### src/rtl/fetch_pkg.sv
// fetch_pkg
// Shared definitions for the instruction fetch sequencer.
//   fetch_state_t : fetch FSM states (SETTLE, WAIT, HALTED)
//   halt_opcode() : the halt instruction (all ones) for a given word width
package fetch_pkg;

  typedef enum logic [1:0] {
    SETTLE = 2'd0,
    WAIT   = 2'd1,
    HALTED = 2'd2
  } fetch_state_t;

  // Returns an all-ones word of the requested width (up to 64 bits),
  // zero-extended to 64 bits so callers can cast it down to their width.
  function automatic logic [63:0] halt_opcode(input int width);
    logic [63:0] word;
    word = '0;
    for (int i = 0; i < 64; i++) begin
      if (i < width) begin
        word[i] = 1'b1;
      end
    end
    return word;
  endfunction

endpackage

### src/rtl/instruction_fetch.sv
// instruction_fetch
// Program counter and fetch sequencer between the instruction BRAM medium
// and the decode stage.
//
// Parameters:
//   ADDRS        instruction memory depth in words (any value, not only 2^n)
//   INSTR_WIDTH  instruction word width
//   ADDR_SIZE    derived address width, $clog2(ADDRS)
//
// Ports:
//   clk_in           system clock
//   rst_in           synchronous active-high reset
//   addr_out         fetch address to the medium (the current pc)
//   instruction_in   word returned by the medium
//   valid_in         medium valid flag for addr_out
//   instr_out        held instruction presented to decode
//   pc_out           address of instr_out
//   instr_valid_out  output slot full
//   instr_ready_in   decode accepts the slot this cycle
//   jump_valid_in    single-cycle redirect request
//   jump_addr_in     redirect target
//
// Optional feature macro: INSTRUCTION_FETCH_HALT_EN
//   When defined, capturing an all-ones word delivers it to decode and then
//   parks the sequencer in HALTED until a jump or reset.
module instruction_fetch
  import fetch_pkg::*;
#(
  parameter  int ADDRS       = 256,
  parameter  int INSTR_WIDTH = 8,
  localparam int ADDR_SIZE   = $clog2(ADDRS)
) (
  input  logic                   clk_in,
  input  logic                   rst_in,
  output logic [ADDR_SIZE-1:0]   addr_out,
  input  logic [INSTR_WIDTH-1:0] instruction_in,
  input  logic                   valid_in,
  output logic [INSTR_WIDTH-1:0] instr_out,
  output logic [ADDR_SIZE-1:0]   pc_out,
  output logic                   instr_valid_out,
  input  logic                   instr_ready_in,
  input  logic                   jump_valid_in,
  input  logic [ADDR_SIZE-1:0]   jump_addr_in
);

  localparam logic [ADDR_SIZE-1:0] LAST_ADDR = ADDR_SIZE'(ADDRS - 1);

`ifdef INSTRUCTION_FETCH_HALT_EN
  localparam logic [INSTR_WIDTH-1:0] HALT_OPCODE = INSTR_WIDTH'(halt_opcode(INSTR_WIDTH));
`endif

  fetch_state_t           state_q, state_d;
  logic [ADDR_SIZE-1:0]   pc_q, pc_d;
  logic [INSTR_WIDTH-1:0] instrOut_q, instrOut_d;
  logic [ADDR_SIZE-1:0]   pcOut_q, pcOut_d;
  logic                   instrValid_q, instrValid_d;
  logic [ADDR_SIZE-1:0]   nextPc;

  // The memory depth need not be a power of two, so the wrap to address 0
  // is an explicit compare against the last valid address.
  assign nextPc = (pc_q == LAST_ADDR) ? '0 : pc_q + ADDR_SIZE'(1);

  // Next-state logic. A jump overrides everything: the held word is dropped
  // and the new address gets a SETTLE cycle, during which valid_in may still
  // belong to the old address and must be ignored. Otherwise a word is
  // captured in WAIT once the medium is valid and the slot is free or being
  // emptied this very cycle, so backpressure release costs no bubble.
  always_comb begin
    state_d      = state_q;
    pc_d         = pc_q;
    instrOut_d   = instrOut_q;
    pcOut_d      = pcOut_q;
    instrValid_d = instrValid_q;

    if (jump_valid_in) begin
      pc_d         = jump_addr_in;
      instrValid_d = 1'b0;
      state_d      = SETTLE;
    end else begin
      if (instrValid_q && instr_ready_in) begin
        instrValid_d = 1'b0;
      end

      case (state_q)
        SETTLE: begin
          state_d = WAIT;
        end
        WAIT: begin
          if (valid_in && (!instrValid_q || instr_ready_in)) begin
            instrOut_d   = instruction_in;
            pcOut_d      = pc_q;
            instrValid_d = 1'b1;
            pc_d         = nextPc;
            state_d      = SETTLE;
`ifdef INSTRUCTION_FETCH_HALT_EN
            if (instruction_in == HALT_OPCODE) begin
              state_d = HALTED;
            end
`endif
          end
        end
        HALTED: begin
          state_d = HALTED;
        end
        default: begin
          state_d = SETTLE;
        end
      endcase
    end
  end

  // State registers with synchronous reset back to a clean fetch of address 0.
  always_ff @(posedge clk_in) begin
    if (rst_in) begin
      state_q      <= SETTLE;
      pc_q         <= '0;
      instrOut_q   <= '0;
      pcOut_q      <= '0;
      instrValid_q <= 1'b0;
    end else begin
      state_q      <= state_d;
      pc_q         <= pc_d;
      instrOut_q   <= instrOut_d;
      pcOut_q      <= pcOut_d;
      instrValid_q <= instrValid_d;
    end
  end

  assign addr_out        = pc_q;
  assign instr_out       = instrOut_q;
  assign pc_out          = pcOut_q;
  assign instr_valid_out = instrValid_q;

endmodule

### config.mk
export PLATFORM = asap7
export DESIGN_NAME = instruction_fetch
export DESIGN_NICKNAME = d
export VERILOG_FILES = /design/src/rtl/fetch_pkg.sv /design/src/rtl/instruction_fetch.sv
export SDC_FILE = /design/constraint.sdc
export NUM_CORES = 1
export LEC_CHECK = 0
export BUFFER_PORTS_ARGS = -buffer_cell BUFx4_ASAP7_75t_R
export CAP_MARGIN = 40
export CORE_UTILIZATION = 55
export CORNER = BC
export CTS_CLUSTER_SIZE = 12
export DETAILED_ROUTE_END_ITERATION = 10
export PLACE_DENSITY = 0.87
export REMOVE_ABC_BUFFERS = 1
export SLEW_MARGIN = 20
export SYNTH_ARGS = -nofsm -noshare
export SYNTH_HDL_FRONTEND = slang
export SYNTH_SLANG_ARGS = --single-unit
### constraint.sdc
# times in ps, capacitances in fF
create_clock -name clk_in -period 410 [get_ports clk_in]
set_input_delay 20.5 -clock clk_in [delete_from_list [all_inputs] [get_ports clk_in]]
set_output_delay 20.5 -clock clk_in [all_outputs]
set_load 2 [all_outputs]
==> impl_metrics.py <==
metrics = {
    "status": {
        "outcome": "complete, no violations",
    },
    "timing": {
        "fin_skew_ps": 3.26,
        "setup_ws_ps": 216,
        "max_slew_margin": 0.655,
        "rsz0062_at_grt": "false",
        "fmax_mhz": 5150,
        "setup_tns_ps": 0,
        "period_needed_ps": 194,
        "whs_ps": 2.30,
        "slew_violations": 0,
        "period_share": 0.474,
        "hold_viol": 0,
        "tightest_slew_ps": 110,
        "finalSetupViolations": 0,
    },
    "critical_path": {
        "crit_type": "reg -> reg",
        "slowest_stage": "AND5x2",
        "start_kind": "flip-flop",
        "cp_top_family": "simple AND/OR/NAND/NOR gates",
        "crit_path_start": "instr_valid_out",
        "timing.rr.start": "instr_valid_out",
        "crit_path_cell_trace": "OR2x2 > AND5x2 > AND5x1 > OR3x1",
        "reg2reg_slack_ps": 216,
        "slowest_delay_ps": 55,
        "regToRegEndpoint": "addr_out[5]",
        "required_ps": 440,
        "crit_arrival_ps": 224,
        "r2r_cells": 4,
        "cp_num_buf_inv": 0,
        "end_kind": "flip-flop",
        "crit_fanout": 27,
    },
    "cts": {
        "cts-htree-levels": 1,
        "clk_transition_reported_paths_ps": 32,
        "cts_buffers": 3,
        "clock_sinks": 27,
        "insertion_delay_ps": 37,
        "root_buffer": "BUFx2",
        "cts-resized-gates": 0,
        "clk_path_buf_depth": 2,
        "cts_tree": "done",
    },
    "synthesis": {
        "yosysTopAreaCell": "DFFHQNx1",
        "async_flop_share": 0,
        "avgSynthCellArea_um2": 0.125,
        "yosysUniqueCellTypes": 23,
        "synthMostInstantiatedCell": "INVx1",
        "synth_top_area_frac": 0.413,
        "synth_seq_cells": 27,
        "netlist_area_um2": 19.1,
        "yosys_warnings": 1,
        "seq_area_frac_synth": 0.413,
        "synth_common_cells": "INVx1 (33), DFFHQNx1 (27), OA211x2 (17)",
        "synth_area_leaders": "DFFHQNx1 (41%), OA211x2 (10%), INVx1 (7.6%)",
        "ys.flop_type": "DFFHQNx1",
        "syn_inst": 153,
    },
    "floorplan": {
        "die-width_um": 7.89,
        "initial_core_util": 0.576,
        "core-area_um2": 33.1,
        "dieArea_um2": 62.2,
        "std_cell_rows": 21,
        "die_h_um": 7.89,
        "io_pins": 46,
    },
    "route": {
        "first_pass_iters": 3,
        "routedWlPerCell_um": 1.54,
        "drtIter0Drc": 29,
        "wl_um": 363,
        "via_per_inst": 6.21,
        "antenna_left": 0,
        "route.detailed.drc": 0,
        "num_vias": 1466,
    },
    "min_path": {
        "min_path_type": "in -> reg",
        "whs_path_depth": 2,
        "hold_start": "jump_valid_in",
        "hold_path_end": "instr_valid_out",
    },
    "place": {
        "io_buffers": 45,
        "routabilityCongestion": 0.486,
        "place_ws_ps": 221,
        "dpl.hpwl_um": 283,
    },
    "finish": {
        "antenna_cells": 0,
        "area_growth_syn_to_layout_pct": 28.5,
        "n_fill_cell": 177,
        "seqCellArea_um2": 7.87,
        "layout-drive-gt1-share": 0.469,
        "multi_input_area_um2": 8.82,
        "nNetsFinal": 216,
    },
    "global_routing": {
        "grt_usage": 0.0765,
        "grt_pass1_vias": 1431,
        "grt_max_degree": 28,
        "grt_pass1_wl_um": 596,
        "gr-total-overflow": 0,
    },
    "job": {
        "drv_cap": 0,
    },
    "pwr": {
        "ir_drop_v": 0.00562,
        "p_total_mw": 0.198,
        "p_leak_nw": 15.9,
        "powerDensity_nw_per_um2": 8100,
    },
}
## cell type report
class                   count  share of cell area
multi-input cells          84               0.360
flip-flops and latches     27               0.322
repair buffers             46               0.191
inverters                  33              0.0590
well taps                  42              0.0500
clock buffers               4              0.0185
## flip-flops by register name, summed over array words and instances (netlist names)
register / flops
state_q: 2
addr_out: 8
instr_out: 8
pc_out: 8
instr_valid_out: 1
## metrics by stage
| step | std cells | util | instance area, um2 |
|---|---|---|---|
| 2_1_floorplan | 144 | - | 18.1 |
| 3_3_place_gp | 231 | 0.724 | 24.0 |
| 3_5_place_dp | 231 | 0.724 | 24.0 |
| 4_1_cts | 236 | 0.740 | 24.5 |
| 5_1_grt | 236 | 0.740 | 24.5 |
| 6_report | 236 | 0.740 | 24.5 |
## where the power goes
| part | total, mW | switching, mW | leakage [nW] | internal [mW] |
|---|---|---|---|---|
| combinational | 0.0334 | 0.0138 | 11.1 | 0.0196 |
| sequential | 0.108 | 0.00432 | 4.41 | 0.104 |
| clock | 0.0567 | 0.0300 | 0.359 | 0.0267 |
## how the worst max path moves through the flow
stage | to | slack, ps | cells after the start
final | addr_out[5] | 216 | 4
after CTS | addr_out[5] | 220 | 4
after global routing | addr_out[5] | 213 | 4
after detailed placement | addr_out[5] | 221 | 4
after global placement | addr_out[5] | 223 | 5
after floorplan | addr_out[5] | 230 | 4
## cell usage in the layout (no fill, tap or decap)
| cell type | instances |
|---|---|
| AND2x2 | 3 |
| AND3x1 | 5 |
| AND5x1 | 1 |
| AND5x2 | 1 |
| AO22x1 | 1 |
| AO32x1 | 5 |
| AOI211x1 | 1 |
| BUFx12 | 1 |
| BUFx2 | 4 |
| BUFx4 | 45 |
| DFFHQNx1 | 27 |
| INVx1 | 33 |
| NAND2x1 | 9 |
| NOR2x1 | 7 |
| NOR2x2 | 1 |
| OA211x2 | 17 |
| OA21x2 | 7 |
| OA33x2 | 1 |
| OAI21x1 | 3 |
| OR2x2 | 11 |
| OR3x1 | 4 |
| OR4x1 | 3 |
| OR5x1 | 4 |
## cells by family (layout without fill, tap and decap cells)
group	after synthesis	after routing	synth area share
compound gates	35	35	0.214
flops	27	27	0.413
simple gates	49	49	0.249
buf+inv	42	83	0.124
## metal layers
| layer | wire [um] | vias up | part of all wire | global-route usage |
|---|---|---|---|---|
| M4 | 28 | 35 | 0.077 | 0.0271 |
| M1 | - | 598 | - | - |
| M3 | 186 | 88 | 0.51 | 0.169 |
| M5 | 27 | 0 | 0.074 | 0.0331 |
| M7 | 0 | - | 0 | 0 |
| M6 | 0 | 0 | 0 | 0 |
| M2 | 121 | 745 | 0.33 | 0.143 |
## repair_timing
item / 4_1_cts / 5_1_grt
endpoints found under the hold margin: 2 / 0
setup buffers: 0 / 0
hold buffers: 1 / 0
Note: power is estimated with default switching activity, not from simulation.
